[src/rtl/adc733_pkg.sv]
// Purpose : shared constants, FSM encoding and word helpers for the adc733 receiver.
// Latency : n/a (declarations only).
// Backpres: n/a.
package adc733_pkg;

    localparam int WORD_W        = 16;
    localparam int CTRL_FLAG_BIT = 15;
    localparam int BIT_CNT_W     = 4;

    typedef enum logic {
        IDLE  = 1'b0,
        SHIFT = 1'b1
    } rx_state_e;

    // Control readback words carry a 1 in the top bit; samples carry a 0.
    function automatic logic is_ctrl(input logic [WORD_W-1:0] w);
        return w[CTRL_FLAG_BIT];
    endfunction

endpackage

[src/rtl/adc733_rx_if.sv]
// Purpose : system-side bundle of the adc733 receiver (sample FIFO read port,
//           control readback, status pulses, channel sync and overflow clear).
// Latency : n/a (wiring only).
// Backpres: consumer pops with rd_en; no backpressure toward the converter.
// Ports   : master = system side (drives sync/rd_en/ovf_clr),
//           slave  = receiver side (drives read data, flags and pulses).
interface adc733_rx_if
    import adc733_pkg::*;
#(
    parameter int CH_W = 3
);
    logic              sync;
    logic              rd_en;
    logic              ovf_clr;
    logic [WORD_W-1:0] rd_data;
    logic [CH_W-1:0]   rd_channel;
    logic              rd_valid;
    logic              empty;
    logic [WORD_W-1:0] ctrl_word;
    logic              ctrl_valid;
    logic              frame_err;
    logic              overflow;

    modport master (
        output sync, rd_en, ovf_clr,
        input  rd_data, rd_channel, rd_valid, empty,
        input  ctrl_word, ctrl_valid, frame_err, overflow
    );

    modport slave (
        input  sync, rd_en, ovf_clr,
        output rd_data, rd_channel, rd_valid, empty,
        output ctrl_word, ctrl_valid, frame_err, overflow
    );
endinterface

[src/rtl/adc733_rx_fifo.sv]
// Purpose : single-clock FIFO with registered read data and full/empty flags.
// Latency : write visible (empty low) the cycle after wr_en; rd_data one cycle after rd_en.
// Backpres: writes while full are ignored unless a pop happens in the same cycle.
// Ports   : clk/rst_l, wr_en/wr_data, rd_en -> rd_data/rd_valid, empty, full.
module adc733_rx_fifo #(
    parameter int WIDTH = 19,
    parameter int DEPTH = 16
) (
    input  logic             clk,
    input  logic             rst_l,
    input  logic             wr_en,
    input  logic [WIDTH-1:0] wr_data,
    input  logic             rd_en,
    output logic [WIDTH-1:0] rd_data,
    output logic             rd_valid,
    output logic             empty,
    output logic             full
);
    localparam int AW = $clog2(DEPTH);

    logic [WIDTH-1:0] mem_q [DEPTH];
    logic [AW:0]      wptr_q, wptr_d;
    logic [AW:0]      rptr_q, rptr_d;
    logic [WIDTH-1:0] rd_data_q, rd_data_d;
    logic             rd_valid_q, rd_valid_d;
    logic             do_pop, do_push;

    // Pointers carry one extra wrap bit so full and empty are distinguishable.
    assign empty   = (wptr_q == rptr_q);
    assign full    = (wptr_q[AW] != rptr_q[AW]) && (wptr_q[AW-1:0] == rptr_q[AW-1:0]);
    assign do_pop  = rd_en && !empty;
    // A pop in the same cycle frees the slot, so a write on full still lands.
    assign do_push = wr_en && (!full || do_pop);

    always_comb begin
        wptr_d     = wptr_q;
        rptr_d     = rptr_q;
        rd_data_d  = rd_data_q;
        rd_valid_d = 1'b0;
        if (do_push) begin
            wptr_d = wptr_q + 1'b1;
        end
        if (do_pop) begin
            rptr_d     = rptr_q + 1'b1;
            rd_data_d  = mem_q[rptr_q[AW-1:0]];
            rd_valid_d = 1'b1;
        end
    end

    always_ff @(posedge clk or negedge rst_l) begin
        if (!rst_l) begin
            wptr_q     <= '0;
            rptr_q     <= '0;
            rd_data_q  <= '0;
            rd_valid_q <= 1'b0;
        end else begin
            wptr_q     <= wptr_d;
            rptr_q     <= rptr_d;
            rd_data_q  <= rd_data_d;
            rd_valid_q <= rd_valid_d;
        end
    end

    // Storage needs no reset: the pointers define what is valid.
    always_ff @(posedge clk) begin
        if (do_push) begin
            mem_q[wptr_q[AW-1:0]] <= wr_data;
        end
    end

    assign rd_data  = rd_data_q;
    assign rd_valid = rd_valid_q;

endmodule

[src/rtl/adc733_rx.sv]
// Purpose : adc733 SDO deserializer; splits control readback from samples, tags
//           samples with a channel index and buffers them in a FIFO.
// Latency : LSB SCLK falling edge -> ctrl_valid / FIFO non-empty in 3 clk.
// Backpres: none toward the converter; samples arriving on a full FIFO are
//           dropped and flagged in the sticky overflow bit.
// Ports   : clk, rst_l, SCLK/SDOFS/SDO (async serial pins), bus (slave modport).
module adc733_rx
    import adc733_pkg::*;
#(
    parameter int NUM_CH     = 6,
    parameter int FIFO_DEPTH = 16
) (
    input  logic         clk,
    input  logic         rst_l,
    input  logic         SCLK,
    input  logic         SDOFS,
    input  logic         SDO,
    adc733_rx_if.slave   bus
);
    localparam int CH_W = (NUM_CH > 1) ? $clog2(NUM_CH) : 1;

    // Serial pin synchronizers; [1] is the stable stage.
    logic [1:0] sclk_sync_q, sdofs_sync_q, sdo_sync_q;
    logic       sclk_prev_q;
    logic       strobe, sdo_bit, fs_bit;

    rx_state_e             state_q, state_d;
    logic [BIT_CNT_W-1:0]  bit_cnt_q, bit_cnt_d;
    logic [WORD_W-1:0]     shift_q, shift_d;
    logic [WORD_W-1:0]     word_in;
    logic                  word_done;
    logic [CH_W-1:0]       chan_cnt_q, chan_cnt_d;
    logic [WORD_W-1:0]     ctrl_word_q, ctrl_word_d;
    logic                  ctrl_valid_q, ctrl_valid_d;
    logic                  frame_err_q, frame_err_d;
    logic                  overflow_q, overflow_d;

    logic                     sample_push;
    logic                     fifo_empty, fifo_full, fifo_pop, fifo_drop;
    logic [CH_W+WORD_W-1:0]   fifo_rd_data;

    // Data and frame sync come from the same stage as the edge, so the bit
    // seen at the strobe is the one that was stable across SCLK falling.
    assign strobe  = sclk_prev_q & ~sclk_sync_q[1];
    assign sdo_bit = sdo_sync_q[1];
    assign fs_bit  = sdofs_sync_q[1];
    assign word_in = {shift_q[WORD_W-2:0], sdo_bit};

    always_ff @(posedge clk or negedge rst_l) begin
        if (!rst_l) begin
            sclk_sync_q  <= '0;
            sdofs_sync_q <= '0;
            sdo_sync_q   <= '0;
            sclk_prev_q  <= 1'b0;
        end else begin
            sclk_sync_q  <= {sclk_sync_q[0], SCLK};
            sdofs_sync_q <= {sdofs_sync_q[0], SDOFS};
            sdo_sync_q   <= {sdo_sync_q[0], SDO};
            sclk_prev_q  <= sclk_sync_q[1];
        end
    end

    always_comb begin
        state_d     = state_q;
        bit_cnt_d   = bit_cnt_q;
        shift_d     = shift_q;
        frame_err_d = 1'b0;
        word_done   = 1'b0;
        if (strobe) begin
            case (state_q)
                IDLE: begin
                    if (fs_bit) begin
                        shift_d   = {{(WORD_W-1){1'b0}}, sdo_bit};
                        bit_cnt_d = BIT_CNT_W'(1);
                        state_d   = SHIFT;
                    end
                end
                SHIFT: begin
                    if (fs_bit) begin
                        // Frame restarted early: drop the partial word and
                        // treat this bit as the MSB of the new one.
                        frame_err_d = 1'b1;
                        shift_d     = {{(WORD_W-1){1'b0}}, sdo_bit};
                        bit_cnt_d   = BIT_CNT_W'(1);
                    end else if (bit_cnt_q == BIT_CNT_W'(WORD_W-1)) begin
                        word_done = 1'b1;
                        shift_d   = word_in;
                        bit_cnt_d = '0;
                        state_d   = IDLE;
                    end else begin
                        shift_d   = word_in;
                        bit_cnt_d = bit_cnt_q + 1'b1;
                    end
                end
                default: state_d = IDLE;
            endcase
        end
    end

    assign sample_push = word_done && !is_ctrl(word_in);
    assign fifo_pop    = bus.rd_en && !fifo_empty;
    assign fifo_drop   = sample_push && fifo_full && !fifo_pop;

    always_comb begin
        chan_cnt_d   = chan_cnt_q;
        ctrl_word_d  = ctrl_word_q;
        ctrl_valid_d = 1'b0;
        overflow_d   = overflow_q;
        if (word_done && is_ctrl(word_in)) begin
            ctrl_word_d  = word_in;
            ctrl_valid_d = 1'b1;
        end
        // Tag advances on every completed sample, stored or dropped.
        if (sample_push) begin
            chan_cnt_d = (chan_cnt_q == CH_W'(NUM_CH-1)) ? '0 : chan_cnt_q + 1'b1;
        end
        // A coincident sample already took the old tag via the FIFO write.
        if (bus.sync) begin
            chan_cnt_d = '0;
        end
        if (bus.ovf_clr) begin
            overflow_d = 1'b0;
        end
        // A drop in the same cycle as a clear keeps the flag set.
        if (fifo_drop) begin
            overflow_d = 1'b1;
        end
    end

    always_ff @(posedge clk or negedge rst_l) begin
        if (!rst_l) begin
            state_q      <= IDLE;
            bit_cnt_q    <= '0;
            shift_q      <= '0;
            chan_cnt_q   <= '0;
            ctrl_word_q  <= '0;
            ctrl_valid_q <= 1'b0;
            frame_err_q  <= 1'b0;
            overflow_q   <= 1'b0;
        end else begin
            state_q      <= state_d;
            bit_cnt_q    <= bit_cnt_d;
            shift_q      <= shift_d;
            chan_cnt_q   <= chan_cnt_d;
            ctrl_word_q  <= ctrl_word_d;
            ctrl_valid_q <= ctrl_valid_d;
            frame_err_q  <= frame_err_d;
            overflow_q   <= overflow_d;
        end
    end

    adc733_rx_fifo #(
        .WIDTH (CH_W + WORD_W),
        .DEPTH (FIFO_DEPTH)
    ) u_fifo (
        .clk      (clk),
        .rst_l    (rst_l),
        .wr_en    (sample_push),
        .wr_data  ({chan_cnt_q, word_in}),
        .rd_en    (bus.rd_en),
        .rd_data  (fifo_rd_data),
        .rd_valid (bus.rd_valid),
        .empty    (fifo_empty),
        .full     (fifo_full)
    );

    assign bus.rd_data    = fifo_rd_data[WORD_W-1:0];
    assign bus.rd_channel = fifo_rd_data[WORD_W +: CH_W];
    assign bus.empty      = fifo_empty;
    assign bus.ctrl_word  = ctrl_word_q;
    assign bus.ctrl_valid = ctrl_valid_q;
    assign bus.frame_err  = frame_err_q;
    assign bus.overflow   = overflow_q;

endmodule

[src/flat_wrapper.sv]
// flat-port wrapper written by rule: the top's interface ports become plain ports
module adc733_rx_flat import adc733_pkg::*;
#(
    parameter int NUM_CH     = 6,
    parameter int FIFO_DEPTH = 16
)
  (clk, rst_l, SCLK, SDOFS, SDO, bus_sync, bus_rd_en, bus_ovf_clr, bus_rd_data, bus_rd_channel, bus_rd_valid, bus_empty, bus_ctrl_word, bus_ctrl_valid, bus_frame_err, bus_overflow);
  adc733_rx_if #(.CH_W((3))) bus_i ();
  input  logic clk;
  input  logic rst_l;
  input  logic SCLK;
  input  logic SDOFS;
  input  logic SDO;
  input wire logic [$bits(bus_i.sync)-1:0] bus_sync;
  input wire logic [$bits(bus_i.rd_en)-1:0] bus_rd_en;
  input wire logic [$bits(bus_i.ovf_clr)-1:0] bus_ovf_clr;
  output wire logic [$bits(bus_i.rd_data)-1:0] bus_rd_data;
  output wire logic [$bits(bus_i.rd_channel)-1:0] bus_rd_channel;
  output wire logic [$bits(bus_i.rd_valid)-1:0] bus_rd_valid;
  output wire logic [$bits(bus_i.empty)-1:0] bus_empty;
  output wire logic [$bits(bus_i.ctrl_word)-1:0] bus_ctrl_word;
  output wire logic [$bits(bus_i.ctrl_valid)-1:0] bus_ctrl_valid;
  output wire logic [$bits(bus_i.frame_err)-1:0] bus_frame_err;
  output wire logic [$bits(bus_i.overflow)-1:0] bus_overflow;
  assign bus_i.sync = bus_sync;
  assign bus_i.rd_en = bus_rd_en;
  assign bus_i.ovf_clr = bus_ovf_clr;
  assign bus_rd_data = bus_i.rd_data;
  assign bus_rd_channel = bus_i.rd_channel;
  assign bus_rd_valid = bus_i.rd_valid;
  assign bus_empty = bus_i.empty;
  assign bus_ctrl_word = bus_i.ctrl_word;
  assign bus_ctrl_valid = bus_i.ctrl_valid;
  assign bus_frame_err = bus_i.frame_err;
  assign bus_overflow = bus_i.overflow;
  adc733_rx #(.NUM_CH(NUM_CH), .FIFO_DEPTH(FIFO_DEPTH)) u_core (.clk(clk), .rst_l(rst_l), .SCLK(SCLK), .SDOFS(SDOFS), .SDO(SDO), .bus(bus_i));
endmodule
[config.mk]
export PLATFORM = asap7
export DESIGN_NAME = adc733_rx_flat
export DESIGN_NICKNAME = d
export VERILOG_FILES = /design/src/rtl/adc733_pkg.sv /design/src/rtl/adc733_rx_if.sv /design/src/rtl/adc733_rx_fifo.sv /design/src/rtl/adc733_rx.sv /design/src/flat_wrapper.sv
export SDC_FILE = /design/constraint.sdc
export NUM_CORES = 1
export LEC_CHECK = 0
export BUFFER_PORTS_ARGS = -buffer_cell BUFx2_ASAP7_75t_R
export CORE_MARGIN = 1
export CORE_UTILIZATION = 64
export CORNER = TC
export CTS_BUF_LIST = BUFx8_ASAP7_75t_R
export CTS_CLUSTER_SIZE = 24
export DETAILED_ROUTE_END_ITERATION = 8
export PLACE_DENSITY = 0.84
export SETUP_SLACK_MARGIN = 15.0
export SYNTH_ARGS = -nofsm -noshare
export SYNTH_HDL_FRONTEND = slang
export SYNTH_HIERARCHICAL = 1
export SYNTH_MINIMUM_KEEP_SIZE = 0
export SYNTH_SLANG_ARGS = --single-unit
[constraint.sdc]
# times in ps, capacitances in fF
create_clock -name clk -period 490 [get_ports clk]
set_input_delay 98 -clock clk [delete_from_list [all_inputs] [get_ports clk]]
set_output_delay 98 -clock clk [all_outputs]
set_load 2 [all_outputs]
# After elaboration in Yosys (flattened, before gate mapping)
# Memories as Yosys holds them, arrays and structs flattened. A register that Yosys moved wholly into a read port is not among the register bits.
# Index checks and enable logic that the tools add are counted.
# classes
magnitude_cmp,0
muxes,26
shifts,0
add_sub_neg,4
n_mul,0
reduce_logical,16
eq_ne,6
div_mod_pow,0
bitwise_logic,3
# op_table
cell,count
15-bit 2-to-1 mux,2
15-bit one-hot mux with 2 select lines,1
1-bit 2-to-1 mux,15
4-bit 2-to-1 mux,3
"5-bit by 1-bit adder with 5-bit output, second input constant",2
3-bit 2-to-1 mux,3
4-bit one-hot mux with 2 select lines,1
1-bit logical AND,7
5-bit equality test,1
1-bit zero test,5
"4-bit by 1-bit adder with 4-bit output, second input constant",1
4-bit equality test,1
"4-bit equality test, second input constant",1
2-bit nonzero test,2
"3-bit by 1-bit adder with 3-bit output, second input constant",1
"3-bit equality test, second input constant",1
"2-bit by 1-bit inequality test with 1-bit output, second input constant",1
1-bit inverter,2
1-bit one-hot mux with 2 select lines,1
2-bit AND reduction,1
1-bit bitwise AND,1
1-bit logical OR,1
1-bit inequality test,1
# totals
mem_bits_rw,304
latch_bits,0
inputBits,8
register_bits,60
rom_bits,0
n_memories,1
# memory_table
memory,words,word_bits,read_ports,rd_clocked_by_memory_dff,write_ports,line_no,text
u_core.u_fifo.mem_q,16,19,1,1,1,adc733_rx_fifo.sv:21,logic [WIDTH-1:0] mem_q [DEPTH];

# Longest topological paths before layout
# Gate-level depths: netlist of run 1.
# logic_depth
ltp_word,9
depth_mapped,11
ltp_nobuf,8

# Hierarchy
# Netlist of run 1, hierarchy kept.
# modules_own_cells
mod,seq_area_each_um2,n_inst,area_per_inst_um2,cells_each
adc733_rx_fifo,100.019,1,234.301,1733
adc733_rx,18.575,1,31.668,197

# Worst setup path before layout of run 1
# OpenSTA, ideal clock, no wires.
# synth_timing
path_kind,flip-flop to flip-flop
startpoint,register u_core.state_q
endpoint,memory u_core.u_fifo.mem_q[1][16]
path_stages_with_launch,12
setup_ps,19.6
required_ps,470.4
arrival_ps,371.1
path_slack_ps,99.3
path_buffers,3
path_cell_list,DFFASRHQNx1 INVx1 AND4x2 AND3x1 INVx1 BUFx2 OR4x1 AO21x1 BUFx3 BUFx4f NAND2x1 OA21x2
# synth_between
elab_chain_len,6
# synth_lines
item,line_no,text
start: declaration,adc733_rx.sv:27,"rx_state_e state_q, state_d;"
start signal: assignment,adc733_rx.sv:141,state_q <= state_d;
1-bit 2-to-1 mux,adc733_rx.sv:70,case (state_q)
1-bit 2-to-1 mux,adc733_rx.sv:69,if (strobe) begin
1-bit logical AND,adc733_rx.sv:100,assign sample_push = word_done && !is_ctrl(word_in);
via u_core.sample_push,adc733_rx.sv:38,logic sample_push;
1-bit logical AND,adc733_rx_fifo.sv:33,assign do_push = wr_en && (!full || do_pop);
1-bit 2-to-1 mux,adc733_rx_fifo.sv:66,if (do_push) begin
1-bit 2-to-1 mux (implied by the code),adc733_rx_fifo.sv:67,mem_q[wptr_q[AW-1:0]] <= wr_data;
end: declaration,adc733_rx_fifo.sv:21,
# The timed path passes the listed nets, and every way through them passes these cells.

# Worst setup path in the final report of run 1
# layout_timing
startpoint,register u_core.u_fifo.wptr_q[0]
endpoint,output port bus_empty
# layout_between
elab_chain_len,1
# layout_lines
item,line_no,text
start: declaration,adc733_rx_fifo.sv:22,"logic [AW:0] wptr_q, wptr_d;"
start signal: assignment,adc733_rx_fifo.sv:57,wptr_q <= wptr_d;
5-bit equality test,adc733_rx_fifo.sv:29,assign empty = (wptr_q == rptr_q);
end: declaration,flat_wrapper.sv:20,output wire logic [$bits(bus_i.empty)-1:0] bus_empty;
# Every way passes these cells.

==> impl_results.md, run 1 <==
* Status: finished clean
* Fraction of synthesized cell area in xor and xnor cells at 0.0110
* Delay-heaviest family, CP: flip-flops
* DRT iter0 DRCs at 405
* Min cycle time layout at 461 ps
* Synth Register Bits at 383
* Clock Skew at 4.92 ps
* Crit path max-delay cell type: DFFASRHQNx1
* RSZ-0062 raised after global routing: false
* Slew @ Worst Pin at 250 ps
* F_max at 2.17 GHz
* Startpoint class of the critical path: register
* Cell taking the most area after synthesis: DFFHQNx1
* Root Driver: BUFx8
* # Max-Cap Violations at 0
* Worst path bufs/invs at 2
* Cell Pwr Density at 10200 nW/um2
* Yosys top cell area share at 0.333
* CP endpoint kind: output port
* ANT cells at 0
* Final ANT Viol Nets at 0
* Setup_tns at 0 ps
* # H-tree levels at 2
* Avg Cell Area, Syn at 0.138 um2
* First-pass GRT wire length at 8320 um
* Full die area at 501 um2
* Commonest cells post-synth: 304 x DFFHQNx1, 248 x AO21x1, 245 x OA21x2
* Clock Sinks at 383
* GR Overflow Total at 0
* Adder-Cell Fraction of Synth Area at 0
* All-Layer GR Usage at 0.128
* Nets at 1987
* Rows at 75
* CTS Buf Count at 45
* Compound-Gate Fraction of Synth Area at 0.247
* Leak at 253 nW
* TritonRoute pass-1 iters at 4
* CP max FO at 11
* Vias in the first global route at 15800
* Netlist cell types at 40
* Crit share post-route at 0.941
* Dominant cells by area after synthesis: DFFHQNx1 33%, DFFASRHQNx1 11%, OA21x2 9.4%
* Pwr Total at 0.00282 W
* Yosys warns at 34
* Clock Tree Buf Depth at 3
* Final Setup Violations at 0
* Area delta synth->final at 3.90%
* Starting Density at 0.645
* Simple-gate share of the synthesized area at 0.206
* Clock Latency Late Sink at 86 ps
* Largest net degree at the start of global routing at 138
* Hold Crit Class: input pin to register
* DIE HEIGHT at 22.4 um
* Max-slew violations at 0
* DR WL/cell at 2.49 um
* VDD IR max at 6.63 mV
* Via/cell ratio at 7.94
* Cells along the critical path: XOR2x2 > OR5x1 > INVx1 > BUFx2
* Filler cell count at 1957
* DRC at 0
* Routability congestion estimate at 0.568
* Drt total wl at 5390 um
* Total number of vias at 17200
* Synth Instances at 1930
* Ys async rst share at 0.206
* Top FF cell, synth: DFFHQNx1
* Largest family of logic cells by synthesized area: compound AO/OA/AOI/OAI gates
* Fin. Hold Viols at 0
* Core area at 412 um2
* Die Wd at 22.4 um
* Largest stage delay, worst path at 98 ps
* Hpwl dp at 3300 um
* Max-slew headroom at 0.218
* Port bufs at 47
* CTS tree: built
* Data arrival, critical path at 363 ps
* WP data required at 392 ps
* Type of the worst setup path: register to output port
* Setup slack on the worst flop-to-flop path at 31 ps
* Cts repair resizes at 0
* Mapped cell area at 266 um2
* Io pins at 48
* Most frequent cell after synthesis: DFFHQNx1
* Sequential element share of the synthesized area at 0.446
* Clock transition at path regs at 15 ps
* Layout cell share with drive strength beyond 1 at 0.333
final timing paths:
| path | endpoint | from | cells past startpoint |
|---|---|---|---|
| worst max register to register | u_core/u_fifo/wptr_q[4] | u_core/state_q | 9 |
| worst max-delay path | bus_empty | u_core/u_fifo/wptr_q[0] | 4 |
| worst min-delay path | u_core/sdofs_sync_q[0] | SDOFS | 1 |
| min in group asynchronous | u_core/sclk_sync_q[0] | rst_l | 1 |
| worst min register to register | u_core/sdofs_sync_q[1] | u_core/sdofs_sync_q[0] | 1 |
| max in group asynchronous | u_core/shift_q[7] | rst_l | 2 |
power breakdown:
| group | internal, W | switching, W |
|---|---|---|
| combinational | 0.000563 | 0.000565 |
| sequential | 0.000941 | 0.0000232 |
| clock | 0.000395 | 0.000328 |
| total | 0.00190 | 0.000916 |
metrics by stage:
step	utilization	cells	area [um2]	hold WS, ps	setup slack (ps)
detailed placement	0.643	2078	265	47.5	47.6
global route	0.670	2164	276	5.46	15.1
CTS	0.669	2160	276	8.54	28.1
finish	0.670	2164	276	12.8	28.8
global placement	0.643	2078	265	46.7	54.9
floorplan	-	2007	269	46.6	99.3
repair_timing:
| action | CTS | global route |
|---|---|---|
| hold buffers | 0 | 0 |
| setup endpoints to repair | 0 | 1 |
| setup buffers | 0 | 4 |
cells by family after synthesis:
logic type             after synthesis
AO/OA/AOI/OAI                      625
XOR/XNOR                            18
buffers and inverters              327
flip-flops                         383
other                                2
AND/OR/NAND/NOR                    575
cells in the final DEF (no fill, tap or decap), drive strengths merged:
cell	Yosys	layout
OAI22	14	14
OR3	5	5
XNOR2	9	9
NOR2	9	9
AO22	29	29
AO31	1	1
XOR2	9	9
OR5	8	8
NAND3	1	1
AO21	253	253
AOI22	25	25
TIEHI	2	79
OA31	19	19
OA211	23	23
OR4	24	24
INV	158	184
DFFHQN	304	304
OA21	245	245
AND2	138	138
AO32	1	1
AND4	1	1
AND5	5	5
AOI21	14	14
NAND2	239	239
OR2	24	24
AND3	102	102
BUF	169	150
NOR3	19	19
DFFASRHQN	79	79
OAI21	1	1
layer usage:
layer	part of all wire	GRT usage	wire length, um
M4	0.13	0.0334	696
M5	0.017	0.0199	91
M2	0.36	0.309	1930
M3	0.50	0.263	2670
M7	0	0	0
M6	0	0	0
state kept, by name (all words and copies together), names as in the netlist:
name                    flops
u_core/bit_cnt_q            4
u_core/chan_cnt_q           3
u_core/u_fifo/rd_valid      1
u_core/u_fifo/rptr_q        5
u_core/shift_q             15
u_core/sdofs_sync_q         2
u_core/u_fifo/wptr_q        5
u_core/bus.ctrl_valid       1
u_core/u_fifo/mem_q       304
u_core/u_fifo/rd_data      19
u_core/sclk_sync_q          2
u_core/state_q              1
u_core/sclk_prev_q          1
u_core/sdo_sync_q           2
u_core/bus.frame_err        1
u_core/bus.overflow         1
u_core/bus.ctrl_word       16
final cells by class:
class	instances	area [um2]	share of cell area
inverters	158	6.98	0.0253
flip-flops and latches	383	119	0.429
well taps	150	4.37	0.0158
multi-input cells	1218	123	0.446
clock buffers	56	9.80	0.0355
clock inverters	26	1.25	0.00454
repair buffers	94	8.53	0.0309
tie cells	79	3.46	0.0125
Note: power is estimated with default switching activity, not from simulation.
==> run 2, diff against run 1 <==
--- a/config.mk
+++ b/config.mk
@@ -9,3 +9,3 @@
 export CORE_MARGIN = 1
-export CORE_UTILIZATION = 64
+export CORE_UTILIZATION = 58
 export CORNER = TC
@@ -14,3 +14,4 @@
 export DETAILED_ROUTE_END_ITERATION = 8
-export PLACE_DENSITY = 0.84
+export PLACE_DENSITY = 0.8
+export RECOVER_POWER = 25
 export SETUP_SLACK_MARGIN = 15.0
==> constraint.sdc (replaced) <==
# times in ps, capacitances in fF
create_clock -name clk -period 390 [get_ports clk]
set_input_delay 117 -clock clk [delete_from_list [all_inputs] [get_ports clk]]
set_output_delay 117 -clock clk [all_outputs]
set_load 2 [all_outputs]
==> impl_results.md, run 2 (synthesized netlist as in run 1, its figures left out) <==
* Area delta synth->final at 5.54% (was 3.90%)
* WP data required at 273 ps (was 392 ps)
* Post-Place Worst Slack at -4.19 ps (was 47.6 ps)
* Drt total wl at 5370 um (was 5390 um)
* Startpoint class of the critical path: register (unchanged)
* Crit share post-route at 1.03
* Max-slew headroom at -0.161 (was 0.218)
* DRC at 0 (unchanged)
* Final ANT Viol Nets at 0 (unchanged)
* Nets at 2026 (was 1987)
* DIE HEIGHT at 23.4 um (was 22.4 um)
* Rows at 79 (was 75)
* Hpwl dp at 3410 um (was 3300 um)
* Status: complete, but fails checks (was finished clean)
* F_max at 2.48 GHz
* Type of the worst setup path: register to output port (unchanged)
* Largest net degree at the start of global routing at 80 (was 138)
* # Max-Cap Violations at 0 (unchanged)
* Most frequent cells in the layout: 304 x DFFHQNx1, 245 x OA21x2, 242 x AO21x1 (was 304 x DFFHQNx1, 248 x AO21x1, 245 x OA21x2)
* Largest stage delay, worst path at 70 ps (was 98 ps)
* Full die area at 548 um2 (was 501 um2)
* Filler cell count at 2193 (was 1957)
* Clock Latency Late Sink at 87 ps (was 86 ps)
* TritonRoute pass-1 iters at 4 (unchanged)
* All-Layer GR Usage at 0.116 (was 0.128)
* Min cycle time layout at 403 ps
* Leak at 262 nW (was 253 nW)
* Io pins at 48 (unchanged)
* First-pass GRT wire length at 8370 um (was 8320 um)
* CTS Hold Bufs at 0 (unchanged)
* CTS tree: built (unchanged)
* Hold Crit Class: input pin to register (unchanged)
* Data arrival, critical path at 286 ps (was 363 ps)
* Clock Skew at 5.94 ps (was 4.92 ps)
* Max-slew violations at 80 (was 0)
* Final worst slack at -13.3 ps (was 28.8 ps)
* Final Setup Violations at 7 (was 0)
* Clock transition at path regs at 16 ps (was 15 ps)
* CTS Buf Count at 45 (unchanged)
* Clock Sinks at 383 (unchanged)
* Clock Tree Buf Depth at 3 (unchanged)
* CP max FO at 3 (was 11)
* Largest register FFs at 304 (unchanged)
* Total number of vias at 17400 (was 17200)
* Starting Density at 0.583 (was 0.645)
* Die Wd at 23.4 um (was 22.4 um)
* Vias in the first global route at 15900 (was 15800)
* Non-Filler Instances at 2211 (was 2164)
* ANT cells at 0 (unchanged)
* Crit path max-delay cell type: DFFASRHQNx1 (unchanged)
* Port bufs at 47 (unchanged)
* Core area at 456 um2 (was 412 um2)
* Cells along the critical path: XOR2x2 > OR5x1 > INVx2 > BUFx3 (was XOR2x2 > OR5x1 > INVx1 > BUFx2)
* VDD IR max at 5.98 mV (was 6.63 mV)
* DR WL/cell at 2.43 um (was 2.49 um)
* Layout cell share with drive strength beyond 1 at 0.346 (was 0.333)
* Hold slack at 30.6 ps (was 12.8 ps)
* RSZ-0062 raised after global routing: true (was false)
* Commonest non-fill, non-tap cell in the layout: DFFHQNx1 (unchanged)
* GR Overflow Total at 0 (unchanged)
* Failing checks: max-slew violations, negative setup slack
* Routability congestion estimate at 0.582 (was 0.568)
* DRT iter0 DRCs at 399 (was 405)
* Via/cell ratio at 7.88 (was 7.94)
* Slew @ Worst Pin at 371 ps (was 250 ps)
* Cell Pwr Density at 12600 nW/um2 (was 10200 nW/um2)
* # H-tree levels at 2 (unchanged)
* Root Driver: BUFx8 (unchanged)
* CP endpoint kind: output port (unchanged)
* Post-Place Cells at 2112 (was 2078)
* Fin. Hold Viols at 0 (unchanged)
## run 2: cell count changes in the layout (fill, tap and decap cells not counted), moves of 2 or more
cell	change
AO21x2	+6
INVx1	+5
BUFx3	+12
BUFx6f	+13
BUFx8	-4
BUFx2	+8
AO21x1	-6
NAND2x2	+3
BUFx10	+2
## run 2: what timing repair did
item / in CTS / in global routing
cloned: 5 / 0
endpoints found under the setup margin: 154 / 231
resized for setup: 10 / 7
pin swaps: 3 / 0
setup buffers: 11 / 1
## run 2: path summary, 6_finish.rpt
kind	start	to	slack, ps	cells after the start
max reg2reg	u_core/u_fifo/rptr_q[0]	u_core/u_fifo/rd_data[7]	-8	8
min	SDO	u_core/sdo_sync_q[0]	31	1
min reg2reg	u_core/sdofs_sync_q[0]	u_core/sdofs_sync_q[1]	44	1
max	u_core/u_fifo/rptr_q[1]	bus_empty	-13	4
min in group asynchronous	rst_l	u_core/sdofs_sync_q[0]	127	2
max in group asynchronous	rst_l	u_core/u_fifo/rptr_q[3]	191	2
## run 2: critical path: cells and delay by family (launching register included)
family | cells | cell delay (ps)
AND/OR/NAND/NOR | 1 | 58
XOR/XNOR | 1 | 32
buffers and inverters | 2 | 37
flip-flops | 1 | 70
## run 2: power by group
group	total (W)	leakage (nW)	switching, W	internal [W]
sequential	0.00121	79.2	0.0000238	0.00118
clock	0.000875	13.3	0.000411	0.000464
combinational	0.00144	169	0.000731	0.000713
## run 2: routing by layer
layer  global-route usage  part of all wire  wire (um)  vias to the layer above
M1                      -                 -          -                     6543
M2                  0.287              0.38       2060                     9601
M3                  0.232              0.48       2590                     1183
M4                 0.0313              0.12        641                       97
M5                 0.0169             0.016         86                        0
M6                      0                 0          0                        0
M7                      0                 0          0                        -
## run 2: per-stage QoR
stage | area, um2 | power, W | setup TNS, ps | util
after floorplan | 269 | 0.00247 | 0 | -
after global placement | 268 | 0.00266 | -1.72 | 0.588
after detailed placement | 268 | 0.00267 | -52.3 | 0.588
after CTS | 281 | 0.00352 | -18.6 | 0.615
after global routing | 281 | 0.00363 | -103 | 0.615
final | 281 | 0.00353 | -35.7 | 0.615
## run 2: layout make-up
class,count,area [um2],share of cell area
multi-input combinational,1222,124,0.442
sequential,383,119,0.422
clock inverter,30,1.39,0.00493
clock buffer,52,9.10,0.0324
tap,158,4.61,0.0164
tie,79,3.46,0.0123
timing repair buffer,129,12.5,0.0444
inverter,158,7.03,0.0250
